==> src/rtl/tuple_bit_serializer.sv <==
// tuple_bit_serializer
//   Parallel-to-serial transmitter for a Tuple(Bit) serial lane. A word taken
//   over the I_valid/I_ready handshake is shifted out LSB-first, one bit per
//   accepted beat, on O__0. O_valid/O_ready form the per-beat handshake, and
//   O_last marks the final beat of each frame.
//
//   Optional feature macro: TUPLE_BIT_SERIALIZER_PARITY_EN
//     defined   : each frame is N data beats plus one even-parity beat;
//                 O_last marks only the parity beat.
//     undefined : each frame is N data beats; O_last marks data beat N-1.
//
// Ports
//   CLK          in   rising-edge clock
//   ASYNCRESETN  in   asynchronous reset, active-low
//   I_data       in   N-bit parallel word
//   I_valid      in   I_data is valid
//   I_ready      out  word accepted this cycle (IDLE and not in reset)
//   O__0         out  serial bit, tuple field 0
//   O_valid      out  O__0 carries a valid beat
//   O_last       out  final beat of the frame
//   O_ready      in   downstream accepts the current beat
module tuple_bit_serializer #(
    parameter int unsigned N = 8
) (
    input  logic         CLK,
    input  logic         ASYNCRESETN,
    input  logic [N-1:0] I_data,
    input  logic         I_valid,
    output logic         I_ready,
    output logic         O__0,
    output logic         O_valid,
    output logic         O_last,
    input  logic         O_ready
);

    localparam int unsigned CW = $clog2(N);
    localparam logic [CW-1:0] LAST_BEAT = CW'(N - 1);

`ifdef TUPLE_BIT_SERIALIZER_PARITY_EN
    typedef enum logic [1:0] {IDLE, SHIFT, PARITY} state_t;
`else
    typedef enum logic {IDLE, SHIFT} state_t;
`endif

    state_t          r_state;
    state_t          w_state_nxt;
    logic [N-1:0]    r_sh;
    logic [N-1:0]    w_sh_nxt;
    logic [CW-1:0]   r_cnt;
    logic [CW-1:0]   w_cnt_nxt;
`ifdef TUPLE_BIT_SERIALIZER_PARITY_EN
    logic            r_par;
    logic            w_par_nxt;
`endif
    logic            w_ready;
    logic            w_o0;
    logic            w_ovalid;
    logic            w_olast;

    always_ff @(posedge CLK or negedge ASYNCRESETN) begin
        if (!ASYNCRESETN) begin
            r_state <= IDLE;
            r_sh    <= '0;
            r_cnt   <= '0;
`ifdef TUPLE_BIT_SERIALIZER_PARITY_EN
            r_par   <= 1'b0;
`endif
        end else begin
            r_state <= w_state_nxt;
            r_sh    <= w_sh_nxt;
            r_cnt   <= w_cnt_nxt;
`ifdef TUPLE_BIT_SERIALIZER_PARITY_EN
            r_par   <= w_par_nxt;
`endif
        end
    end

    // Outputs are decoded from registered state only; O_ready and I_valid
    // steer next-state values but never reach an output combinationally.
    always_comb begin
        w_state_nxt = r_state;
        w_sh_nxt    = r_sh;
        w_cnt_nxt   = r_cnt;
`ifdef TUPLE_BIT_SERIALIZER_PARITY_EN
        w_par_nxt   = r_par;
`endif
        w_ready     = 1'b0;
        w_o0        = 1'b0;
        w_ovalid    = 1'b0;
        w_olast     = 1'b0;
        case (r_state)
            IDLE: begin
                w_ready = 1'b1;
                if (I_valid) begin
                    w_sh_nxt    = I_data;
                    w_cnt_nxt   = '0;
`ifdef TUPLE_BIT_SERIALIZER_PARITY_EN
                    w_par_nxt   = ^I_data;
`endif
                    w_state_nxt = SHIFT;
                end
            end
            SHIFT: begin
                w_ovalid = 1'b1;
                w_o0     = r_sh[0];
`ifndef TUPLE_BIT_SERIALIZER_PARITY_EN
                w_olast  = (r_cnt == LAST_BEAT);
`endif
                if (O_ready) begin
                    w_sh_nxt = r_sh >> 1;
                    if (r_cnt == LAST_BEAT) begin
                        w_cnt_nxt = '0;
`ifdef TUPLE_BIT_SERIALIZER_PARITY_EN
                        w_state_nxt = PARITY;
`else
                        w_state_nxt = IDLE;
`endif
                    end else begin
                        w_cnt_nxt = r_cnt + CW'(1);
                    end
                end
            end
`ifdef TUPLE_BIT_SERIALIZER_PARITY_EN
            PARITY: begin
                w_ovalid = 1'b1;
                w_o0     = r_par;
                w_olast  = 1'b1;
                if (O_ready) begin
                    w_state_nxt = IDLE;
                end
            end
`endif
            default: begin
                w_state_nxt = IDLE;
            end
        endcase
    end

    // The state register already reads IDLE during reset, so I_ready is
    // additionally gated by the reset pin to keep it low while held.
    assign I_ready = w_ready & ASYNCRESETN;
    assign O__0    = w_o0;
    assign O_valid = w_ovalid;
    assign O_last  = w_olast;

endmodule
==> config.mk <==
export PLATFORM = asap7
export DESIGN_NAME = tuple_bit_serializer
export DESIGN_NICKNAME = d
export VERILOG_FILES = /design/src/rtl/tuple_bit_serializer.sv
export SDC_FILE = /design/constraint.sdc
export NUM_CORES = 1
export LEC_CHECK = 0
export ABC_AREA = 1
export BUFFER_PORTS_ARGS = -buffer_cell BUFx2_ASAP7_75t_R
export CELL_PAD_IN_SITES_DETAIL_PLACEMENT = 0
export CELL_PAD_IN_SITES_GLOBAL_PLACEMENT = 1
export CORE_MARGIN = 1
export CORE_UTILIZATION = 30
export CORNER = WC
export DETAILED_ROUTE_END_ITERATION = 16
export GPL_TIMING_DRIVEN = 0
export PLACE_DENSITY = 0.56
export SETUP_SLACK_MARGIN = 2.0
export SYNTH_ARGS = -nofsm -noshare
export SYNTH_HDL_FRONTEND = slang
export SYNTH_SLANG_ARGS = --single-unit
==> constraint.sdc <==
# times in ps, capacitances in fF
create_clock -name CLK -period 990 [get_ports CLK]
set_input_delay 99 -clock CLK [delete_from_list [all_inputs] [get_ports CLK]]
set_output_delay 99 -clock CLK [all_outputs]
set_load 5 [all_outputs]
Word level (Yosys, flattened, before mapping)
Index checks and enable logic that the tools add are counted.
{"block": "word_totals", "regBits": 12, "in_bits": 12, "out_inout_bits": 4, "word_cells": 25}
{"block": "op_classes", "add_sub_neg": 1, "eq_ne": 3, "n_mux": 15, "bitwise_logic": 2, "n_reduce_logical": 1}
{"cell": "$mux 8", "count": 2}
{"cell": "$pmux 8 s2", "count": 1}
{"cell": "$mux 3", "count": 3}
{"cell": "$mux 1", "count": 7}
{"cell": "$pmux 3 s2", "count": 1}
{"cell": "$ne 2x2->1 const B", "count": 2}
{"cell": "$add 3x1->3 const B", "count": 1}
{"cell": "$eq 3x3->1 const B", "count": 1}
{"cell": "$pmux 1 s2", "count": 1}
{"cell": "$reduce_and 2->1", "count": 1}
{"cell": "$and 1x1->1", "count": 1}
{"cell": "$not 1->1", "count": 1}

Longest topological paths before layout
Gate-level depths: netlist (run 1).
{"block": "logic_depth", "ltp_word": 4, "ltp_mapped": 5, "ltp_nobuf": 5}

Worst setup path before layout (run 1)
No wires, ideal clock.
{"block": "synth_timing", "path_type": "reg-to-output", "startpoint": "register r_state", "endpoint": "output port I_ready", "arrival_ps": 258.0, "required_ps": 891.0, "setup_slack_ps": 633.0, "stages_incl_launch_ff": 4, "path_buffers": 2, "path_cell_list": "DFFASRHQNx1 > BUFx12f > BUFx2 > AND2x2"}
{"block": "synth_between", "elab_chain_cells": 2}
{"item": "start, declared", "line_no": "45", "text": "state_t r_state;"}
{"item": "start signal, assigned", "line_no": "69", "text": "r_state <= w_state_nxt;"}
{"item": "$mux 1", "line_no": "91", "text": "case (r_state)"}
{"item": "$and 1x1->1", "line_no": "141", "text": "assign I_ready = w_ready & ASYNCRESETN;"}
{"item": "end, declared", "line_no": "29", "text": "output logic I_ready,"}
Every way passes these cells.

Worst setup path after layout (run 1)
Ends and elaborated chain as after synthesis.

==> key figures, run 1 <==
Global routing
  • GR Overflow Total: 0
  • First-pass GRT wire length: roughly 290 um
  • Largest net degree at the start of global routing: 14
  • Total track usage: under 10%
  • Vias in the first global route: 662

Final layout
  • Final Core Density: 40.63%
  • Final std cell area, no fill: around 13 sq um
  • NumNets Final: roughly 110
  • Share of layout cells above drive strength 1: 29.47%
  • Ant diodes: 0
  • Commonest non-fill, non-tap cell in the layout: BUFx2
  • Area Overhead vs Synth: 29.33%
  • Most frequent cells in the layout: BUFx2 (19), OAI21x1 (16), NAND2x1 (15)

Pwr
  • Switching pwr: around 0.000028 W
  • Logic gate share of total power: a little over half
  • Clk pwr share: under 10%
  • Leak: between 100 and 150 nW
  • VDD IR max: 0.002160 V
  • Power density over cell area: 4777 nW/um^2
  • Sw Share: 44.62%
  • Register share of total power: ~36%
  • Overall power: around 0.000064 W
  • Cell-internal power: 0.00003509 W

Worst setup path
  • Path type of the worst setup path: reg -> out
  • Worst path top cell family by delay: buffers and inverters
  • WP data arrival: between 300 and 400 ps
  • CP endpoint kind: output pin
  • Worst path max stage delay: about 120 ps
  • CP max stage cell: DFFASRHQNx1
  • CP Max Fanout: 10
  • Req. time, crit path: approximately 890 ps
  • CP Launch Type: flop
  • CP most frequent cell: BUFx2
  • CP cell instances: BUFx12f, BUFx2, AND2x2, BUFx2
  • Crit path buffers/inverters: 3

Placement
  • Placed cell area: 13.09 sq um
  • DP HPWL: ~130 um
  • DP Worst Slack: between 500 and 600 ps
  • RD Place Congestion: 0.4638
  • IO Port Bufs: 15

Detailed routing
  • Drt first pass iters: 3
  • WL final: between 150 and 200 um
  • DRC viols: 0
  • Routed wl M4: around 14 um
  • Final ANT Viol Nets: 0
  • M3 Wirelength: approximately 83 um
  • Drt wl/cell: 1.234 um
  • Uppermost layer routed: M5
  • DRT M2 WL: ~60 um
  • Vias per cell: around 4.6
  • Initial DRC count: 2
  • Via count: 637

Clock tree
  • CTS resizes: 0
  • CTS H-Tree Depth: 1
  • CTS tree: built
  • Clk Latency, worst-skew pair: ~60 ps
  • Clock Path Buffers: 2
  • Post-CTS setup buffer count: 0
  • # hold bufs at CTS: 0
  • Sink Count: 12
  • CTS clk-pin slew, worst paths: about 36 ps
  • CTS root buf: BUFx2
  • CTS Buf Count: 3

Synthesis
  • Ranking of synthesized cells by area: DFFASRHQNx1 (44%), OAI21x1 (18%), NAND2x1 (13%)
  • Synthesis-stage register bit count: 12
  • Mean post-synth cell area: approximately 0.16 sq um
  • Post-synthesis cell area: between 10 and 15 sq um
  • Mapped Cells: 66
  • Synth top area share: 44.19%
  • Largest area contributor in the synthesized netlist: DFFASRHQNx1
  • Count of different cell masters after synthesis: 15
  • Ys Warns: 1
  • Post-synthesis sequential area ratio: approximately 44%

Timing
  • Clock skew: between 4 and 5 ps
  • Min Tclk post-route: 470.2 ps
  • TNS Setup: 0 ps
  • Slew @ Worst Pin: roughly 93 ps
  • Final-report max-slew violation count: 0
  • Setup-failing EPs final: 0
  • Relative slew slack: 71.03%
  • Final Hold Viols: 0
  • RSZ-0062 raised after global routing: no
  • Worst Setup Slack, final: about 520 ps
  • Period utilization: 47.50%
  • Fmax: 2127 MHz

Floorplan
  • Initial core utilization: roughly a third
  • I/O pin cnt: 16
  • Die W: approximately 8 um
  • Die H: roughly 8 um
  • Site Rows: 21
  • Core area: between 30 and 40 sq um
  • DIE AREA: roughly 60 sq um

Status
  • Result of the run: finished, final reports clean

Job
  • Max-Cap Viols: 0

Worst hold path
  • HP Class: in -> async
-- sequential cells by signal (all words and copies together) (netlist names) --
name,count
r_state,1
r_cnt,3
r_sh,8
-- layout make-up --
| cell class | count | area (sq um) |
|---|---|---|
| tap | 42 | 1.225 |
| tie | 12 | 0.5249 |
| fill | 189 | 19.45 |
| timing repair buffer | 15 | 1.094 |
| multi-input combinational | 46 | 4.913 |
| clock buffer | 3 | 0.2187 |
| inverter | 4 | 0.1895 |
| buffer | 3 | 0.5978 |
| sequential | 12 | 4.549 |
-- stage by stage --
stage,std cells,hold WS (ps)
after floorplan,77,70.75
after global placement,134,83.38
after detailed placement,134,83.58
after CTS,137,39.24
after global routing,137,38.84
final,137,37.58
-- cells in the mapped netlist (all sizes together) --
library cell   n
AND2           2
AND3           1
AOI21          2
BUF            3
DFFASRHQN     12
INV            4
NAND2         18
NOR2           4
OAI21         16
OAI22          2
TIEHI          1
XNOR2          1
-- layer usage --
layer,GRT usage [%],vias up
M7,0,-
M6,0,0
M5,1.945,0
M4,1.528,13
M3,7.819,30
M2,7.997,335
M1,-,259
-- logic make-up after synthesis --
family	count (synthesis)	share of synthesized area (%)
AOI/OAI and AO/OA	20	23.23
xor gates and xnor gates	1	1.558
buffers and inverters	7	7.649
DFF	12	44.19
other	1	0.4249
and+or+nand+nor	25	22.95
-- worst reg2reg max path, stage by stage (launching register included) --
cell,delay (ps)
DFFASRHQNx1,119
BUFx12f,46
NAND2x2,35
NAND2x2,44
BUFx12f,45
OAI22x1,22
-- path summary, 6_finish.rpt --
check / from / end / slack, ps / cells past startpoint
max in group asynchronous: ASYNCRESETN / r_sh[3] / 923 / 1
min reg2reg: r_sh[0] / r_sh[0] / 82 / 1
max reg2reg: r_state / r_sh[7] / 648 / 5
min: ASYNCRESETN / r_sh[1] / 38 / 1
max: r_state / I_ready / 520 / 4
min in group CLK: I_data[7] / r_sh[7] / 61 / 3
-- power groups by stage --
stage	logic, W	clock network (W)	registers [W]
6_report	0.0000345	0.00000609	0.0000230
5_1_grt	0.0000366	0.00000655	0.0000234
4_1_cts	0.0000351	0.00000623	0.0000231
3_5_place_dp	0.0000351	0	0.0000234
3_3_place_gp	0.0000349	0	0.0000234
2_1_floorplan	0.0000302	0	0.0000230
No activity file was read; power rests on OpenSTA's default activity.
==> inputs of run 2 (changes only) <==
--- a/config.mk
+++ b/config.mk
@@ -14,7 +14,7 @@
 export CORNER = WC
 export DETAILED_ROUTE_END_ITERATION = 16
 export GPL_TIMING_DRIVEN = 0
-export PLACE_DENSITY = 0.56
+export PLACE_DENSITY = 0.58
 export SETUP_SLACK_MARGIN = 2.0
 export SYNTH_ARGS = -nofsm -noshare
 export SYNTH_HDL_FRONTEND = slang
==> constraint.sdc (replaced) <==
# times in ps, capacitances in fF
create_clock -name CLK -period 382 [get_ports CLK]
set_input_delay 38.2 -clock CLK [delete_from_list [all_inputs] [get_ports CLK]]
set_output_delay 38.2 -clock CLK [all_outputs]
set_load 5 [all_outputs]
==> run 2 against run 1 <==
Effect of this change:
- sequential share of layout area down 1.2 points
- clock skew up 0.16 ps
- global-route usage down 0.33 points
- flip-flop and latch count unchanged
- largest cell class unchanged
- sequential power rose to 2.6 times the previous value
- cell area up 3.5%
- critical path type unchanged
- core utilization up 1.4 points
==> key figures, run 2 (synthesis results as in run 1) <==
Final layout
  • Max reg flops: 8 (unchanged)
  • Flip-flop and latch area: 4.549 sq um (unchanged)
  • Multi-input gate area: 4.913 sq um (unchanged)
  • NumNets Final: 113 (was 109)
  • Share of layout cells above drive strength 1: 33.00% (was 29.47%)
  • Register bank with the most flops: r_sh (unchanged)
  • Filler cells: 181 (was 189)
  • Commonest non-fill, non-tap cell in the layout: BUFx2 (unchanged)
  • Area Overhead vs Synth: 33.86% (was 29.33%)
  • Biggest regs: r_sh (8), r_cnt (3), r_state (1) (unchanged)
  • Ant diodes: 0 (unchanged)
  • Most frequent cells in the layout: BUFx2 (23), OAI21x1 (16), NAND2x1 (15) (was BUFx2 (19), OAI21x1 (16), NAND2x1 (15))

Timing
  • WHS: 15.10 ps (was 37.58 ps)
  • Clock skew: 4.623 ps (was 4.459 ps)
  • Final Hold Viols: 0 (unchanged)
  • Min Tclk post-route: approximately 350 ps
  • Setup-failing EPs final: 0 (unchanged)
  • Relative slew slack: 70.63% (was 71.03%)
  • Slew @ Worst Pin: 93.99 ps (was 92.71 ps)
  • TNS Setup: 0 ps (unchanged)
  • Final-report max-slew violation count: 0 (unchanged)
  • Fmax: 2856 MHz
  • Period utilization: around nine tenths
  • RSZ-0062 raised after global routing: no (unchanged)
  • Worst Setup Slack, final: 31.89 ps (was 519.8 ps)

Worst setup path
  • Setup slack, reg-to-reg: 36 ps (was 648 ps)
  • Critical path origin: r_cnt[0] (was r_state)
  • CP Launch Type: flop (unchanged)
  • CP most frequent cell: NOR2x1 (was BUFx2)
  • Worst r2r dst: r_sh[7] (unchanged)
  • CP Max Fanout: 4 (was 10)
  • Critical R2R Launch: r_state (unchanged)
  • Worst path max stage delay: 109 ps (was 119 ps)
  • Setup crit end: O_last (was I_ready)
  • Reg2Reg Depth: 5 (unchanged)
  • Path type of the worst setup path: reg -> out (unchanged)
  • CP endpoint kind: output pin (unchanged)
  • Req. time, crit path: 344 ps (was 891 ps)
  • CP cell instances: NOR2x1, NAND2x1, NOR2x1, BUFx2 (was BUFx12f, BUFx2, AND2x2, BUFx2)
  • WP data arrival: 312 ps (was 371 ps)
  • CP max stage cell: DFFASRHQNx1 (unchanged)

Detailed routing
  • Initial DRC count: 19 (was 2)
  • Final ANT Viol Nets: 0 (unchanged)
  • Drt wl/cell: 1.127 um (was 1.234 um)
  • Via count: 655 (was 637)
  • Drt first pass iters: 2 (was 3)
  • Vias per cell: 4.613 (was 4.650)
  • DRC viols: 0 (unchanged)
  • WL final: 160 um (was 169 um)

Pwr
  • Power density over cell area: 12450 nW/um^2 (was 4777 nW/um^2)
  • Leak: 131.2 nW (was 124.1 nW)
  • VDD IR max: 0.006430 V (was 0.002160 V)

Floorplan
  • Site Rows: 21 (unchanged)
  • DIE AREA: 61.73 sq um (unchanged)
  • Core area: 32.76 sq um (unchanged)
  • Initial core utilization: 31.42% (unchanged)
  • Die W: 7.857 um (unchanged)
  • Die H: 7.857 um (unchanged)
  • I/O pin cnt: 16 (unchanged)

Placement
  • RD Place Congestion: 0.4568 (was 0.4638)
  • IO Port Bufs: 15 (unchanged)
  • DP Worst Slack: 41.02 ps (was 590.8 ps)
  • DP HPWL: 127.1 um (was 130.1 um)

Job
  • Max-Cap Viols: 0 (unchanged)

Global routing
  • Vias in the first global route: 653 (was 662)
  • Total track usage: 3.588% (was 3.916%)
  • GR Overflow Total: 0 (unchanged)
  • Largest net degree at the start of global routing: 20 (was 14)
  • First-pass GRT wire length: 268 um (was 290 um)

Worst hold path
  • HP Class: in -> reg (was in -> async)

Clock tree
  • Sink Count: 12 (unchanged)
  • CTS clk-pin slew, worst paths: 36 ps (about the same)
  • Clk Latency, worst-skew pair: 60 ps (about the same)
  • CTS resizes: 0 (unchanged)
  • CTS Buf Count: 3 (unchanged)
  • Clock Path Buffers: 2 (unchanged)
  • CTS root buf: BUFx2 (unchanged)
  • CTS tree: built (unchanged)
  • CTS H-Tree Depth: 1 (unchanged)

Status
  • Result of the run: finished, final reports clean (unchanged)
-- run 2: critical path, delay by kind of cell (launching register included) --
| family | cells | cell delay [ps] |
|---|---|---|
| flip-flops | 1 | 109 |
| AND/OR/NAND/NOR | 3 | 98 |
| buffers and inverters | 1 | 43 |
-- run 2: timing repair --
item                                    4_1_cts  5_1_grt
setup buffers                                 1        0
hold buffers                                  3        1
endpoints found under the setup margin        3        0
hold endpoints to repair                     12        1
-- run 2: area by class of cell --
cell class	count	share of cell area, %
Buffer	2	3.810
Clock buffer	4	2.857
Inverter	4	1.376
Multi-Input combinational cell	46	35.66
Sequential cell	12	33.02
Tap cell	42	8.889
Tie cell	12	3.810
Timing Repair Buffer	20	10.58
-- run 2: metrics by stage --
step	std cells	utilization, %	power [W]	area (sq um)
floorplan	77	-	0.0001376	10.77
global placement	134	39.96	0.0001509	13.09
detailed placement	134	39.96	0.0001511	13.09
CTS	141	41.83	0.0001734	13.71
global route	142	42.06	0.0001797	13.78
finish	142	42.06	0.0001715	13.78
-- run 2: per-layer routing --
metal | routed length (um) | share of wire, % | up-vias | track usage (%)
M7 | 0 | 0 | - | 0
M5 | 9 | 5.6 | 0 | 1.585
M3 | 71 | 44 | 31 | 6.702
M2 | 61 | 38 | 344 | 7.615
M4 | 17 | 11 | 12 | 1.875
M1 | - | - | 268 | -
M6 | 0 | 0 | 0 | 0
-- run 2: power by group --
part | switching (W) | internal, W | total (W)
Clock | 0.00000969 | 0.0000131 | 0.0000228
Combinational | 0.0000514 | 0.0000378 | 0.0000893
Sequential | 0.0000122 | 0.0000472 | 0.0000595
Total | 0.0000733 | 0.0000981 | 0.000172
-- run 2: how the worst min path moves through the flow --
| stage | start | to | slack, ps | cells past startpoint |
|---|---|---|---|---|
| final | I_valid | r_state | 15 | 3 |
| after global routing | I_valid | r_state | 14 | 3 |
| after CTS | I_data[7] | r_sh[7] | 0.5 | 3 |
| after detailed placement | ASYNCRESETN | r_sh[0] | 53 | 1 |
| after global placement | ASYNCRESETN | r_sh[0] | 54 | 1 |
| after floorplan | ASYNCRESETN | r_cnt[0] | 10 | 0 |
==> inputs of run 3 (changes only) <==
--- a/config.mk
+++ b/config.mk
@@ -10,11 +10,11 @@
 export CELL_PAD_IN_SITES_DETAIL_PLACEMENT = 0
 export CELL_PAD_IN_SITES_GLOBAL_PLACEMENT = 1
 export CORE_MARGIN = 1
-export CORE_UTILIZATION = 30
+export CORE_UTILIZATION = 38
 export CORNER = WC
 export DETAILED_ROUTE_END_ITERATION = 16
 export GPL_TIMING_DRIVEN = 0
-export PLACE_DENSITY = 0.58
+export PLACE_DENSITY = 0.71
 export SETUP_SLACK_MARGIN = 2.0
 export SYNTH_ARGS = -nofsm -noshare
 export SYNTH_HDL_FRONTEND = slang
==> run 3 against run 2 <==
Effect of this change:
- routed wire length fell by 1.9%
- maximum frequency fell by 0.86%
- combinational power fell by 2%
- clock power fell by 35%
- critical endpoint is now r_cnt[1]
==> key figures, run 3 (synthesis results as in run 1) <==
Worst setup path
  • Req. time, crit path: 410 ps (was 344 ps)
  • Crit path depth: 5 (was 4)
  • Reg2Reg Depth: 5 (unchanged)
  • CP Launch Type: flop (unchanged)
  • CP cell instances: BUFx12f, NAND2x2, NAND2x2, BUFx12f, OAI22x1 (was NOR2x1, NAND2x1, NOR2x1, BUFx2)
  • Worst r2r dst: r_cnt[1] (was r_sh[7])
  • CP max stage cell: DFFASRHQNx1 (unchanged)
  • Setup crit end: r_cnt[1] (was O_last)
  • Crit path buffers/inverters: 2 (was 1)
  • Worst path max stage delay: 117 ps (was 109 ps)
  • CP endpoint kind: flop (was output pin)
  • WP data arrival: 381 ps (was 312 ps)
  • Path type of the worst setup path: reg -> reg (was reg -> out)
  • Setup slack, reg-to-reg: 29 ps (was 36 ps)
  • CP Max Fanout: 19 (was 4)
  • Critical path origin: r_state (was r_cnt[0])
  • Critical R2R Launch: r_state (unchanged)
  • Worst path top cell family by delay: flip-flops (unchanged)

Pwr
  • Switching pwr: 0.00007218 W (was 0.00007329 W)
  • Logic gate share of total power: 54.0% (was 52.0%)
  • Clk pwr share: 9.1% (was 13.3%)
  • Cell-internal power: 0.00009018 W (was 0.00009812 W)
  • Sw Share: 44.42% (was 42.73%)
  • Leak: 123.6 nW (was 131.2 nW)
  • Power density over cell area: 12370 nW/um^2 (was 12450 nW/um^2)
  • Register share of total power: 36.9% (was 34.7%)
  • VDD IR max: 0.006028 V (was 0.006430 V)
  • Overall power: 0.0001625 W (was 0.0001715 W)

Timing
  • Fmax: 2832 MHz (was 2856 MHz)
  • Setup-failing EPs final: 0 (unchanged)
  • Clock skew: 3.899 ps (was 4.623 ps)
  • Period utilization: 92.45% (was 91.65%)
  • Final Hold Viols: 0 (unchanged)
  • Min Tclk post-route: 353.1 ps (was 350.1 ps)
  • Slew @ Worst Pin: 93.86 ps (was 93.99 ps)
  • RSZ-0062 raised after global routing: no (unchanged)
  • Final-report max-slew violation count: 0 (unchanged)
  • TNS Setup: 0 ps (unchanged)
  • Relative slew slack: 70.67% (was 70.63%)

Detailed routing
  • WL final: 157 um (was 160 um)
  • Drt first pass iters: 2 (unchanged)
  • Final ANT Viol Nets: 0 (unchanged)
  • Vias per cell: 4.977 (was 4.613)
  • Via count: 652 (was 655)
  • Initial DRC count: 11 (was 19)
  • Drt wl/cell: 1.198 um (was 1.127 um)
  • DRC viols: 0 (unchanged)

Job
  • Max-Cap Viols: 0 (unchanged)

Final layout
  • Register bank with the most flops: r_sh (unchanged)
  • Final Core Density: 52.69% (was 42.06%)
  • Most frequent cells in the layout: BUFx2 (19), OAI21x1 (16), NAND2x1 (15) (was BUFx2 (23), OAI21x1 (16), NAND2x1 (15))
  • Biggest regs: r_sh (8), r_cnt (3), r_state (1) (unchanged)
  • Commonest non-fill, non-tap cell in the layout: BUFx2 (unchanged)
  • Area Overhead vs Synth: 27.63% (was 33.86%)
  • Max reg flops: 8 (unchanged)
  • Final std cell area, no fill: 13.14 sq um (was 13.78 sq um)
  • Share of layout cells above drive strength 1: 29.47% (was 33.00%)
  • NumNets Final: 109 (was 113)
  • Non-Filler Instances: 131 (was 142)
  • Ant diodes: 0 (unchanged)

Global routing
  • Largest net degree at the start of global routing: 20 (unchanged)
  • Total track usage: 4.343% (was 3.588%)
  • Vias in the first global route: 658 (was 653)
  • First-pass GRT wire length: 273 um (was 268 um)
  • GR Overflow Total: 0 (unchanged)

Placement
  • RD Place Congestion: 0.4763 (was 0.4568)
  • IO Port Bufs: 15 (unchanged)
  • Placed cell area: 12.92 sq um (was 13.09 sq um)
  • DP HPWL: 127.8 um (was 127.1 um)
  • Placed cell count: 128 (was 134)

Clock tree
  • CTS root buf: BUFx2 (unchanged)
  • CTS tree: built (unchanged)
  • CTS clk-pin slew, worst paths: 31 ps (was 36 ps)
  • Clock Path Buffers: 2 (unchanged)
  • CTS resizes: 0 (unchanged)
  • CTS Buf Count: 3 (unchanged)
  • Post-CTS setup buffer count: 0 (was 1)
  • Clk Latency, worst-skew pair: 58 ps (was 60 ps)
  • Sink Count: 12 (unchanged)
  • CTS H-Tree Depth: 1 (unchanged)

Worst hold path
  • HP Class: in -> reg (unchanged)
  • Hold depth: 3 (unchanged)
  • Min-delay src: I_data[7] (was I_valid)

Floorplan
  • I/O pin cnt: 16 (unchanged)
  • Initial core utilization: 41.28% (was 31.42%)
  • DIE AREA: 51.90 sq um (was 61.73 sq um)
  • Site Rows: 18 (was 21)
  • Die H: 7.204 um (was 7.857 um)
  • Die W: 7.204 um (was 7.857 um)
  • Core area: 24.93 sq um (was 32.76 sq um)

Status
  • Result of the run: finished, final reports clean (unchanged)
-- run 3: cell types whose count changed in the layout (fill, tap and decap cells not counted) --
cell and delta:
BUFx2 -4, BUFx8 -1
-- run 3: worst min-delay path by stage --
stage                to
2_1_floorplan  r_cnt[0]
3_3_place_gp    r_sh[5]
3_5_place_dp    r_sh[6]
4_1_cts         r_sh[7]
5_1_grt        r_cnt[2]
6_report        r_sh[7]
-- run 3: power groups by stage --
stage	clock [W]	combinational [W]	sequential, W
finish	0.0000148	0.0000878	0.0000599
global route	0.0000166	0.0000927	0.0000608
CTS	0.0000154	0.0000888	0.0000600
detailed placement	0	0.0000902	0.0000608
global placement	0	0.0000898	0.0000606
floorplan	0	0.0000780	0.0000596
-- run 3: worst min-delay path, cell delays in order --
cell and delay (ps):
BUFx2 23, INVx1 12, OAI22x1 12
-- run 3: metal layers --
| layer | GRT usage (%) | vias up | wire (um) |
|---|---|---|---|
| M1 | - | 259 | - |
| M3 | 8.432 | 25 | 81 |
| M6 | 0 | 0 | 0 |
| M5 | 2.931 | 0 | 13 |
| M4 | 1.803 | 18 | 10 |
| M2 | 8.333 | 350 | 51 |
| M7 | 0 | - | 0 |
-- run 3: cell type report --
type | instances | area [sq um]
repair buffers | 16 | 1.166
tie cells | 12 | 0.5249
inverters | 4 | 0.1895
well taps | 36 | 1.050
clock buffers | 3 | 0.2187
multi-input cells | 46 | 4.913
fillers | 139 | 11.80
plain buffers | 2 | 0.5249
flip-flops and latches | 12 | 4.549
-- run 3: repair_timing --
item | CTS | global route
endpoints found under the hold margin | 12 | 0
endpoints found under the setup margin | 3 | 0
hold buffers | 1 | 0
-- run 3: per-stage QoR --
| stage | worst slack, ps | hold WS [ps] |
|---|---|---|
| finish | 28.86 | 3.179 |
| floorplan | 59.97 | 9.952 |
| global route | 18.24 | 1.201 |
| global placement | 41.66 | 52.52 |
| detailed placement | 43.09 | 53.53 |
| CTS | 33.00 | 1.931 |
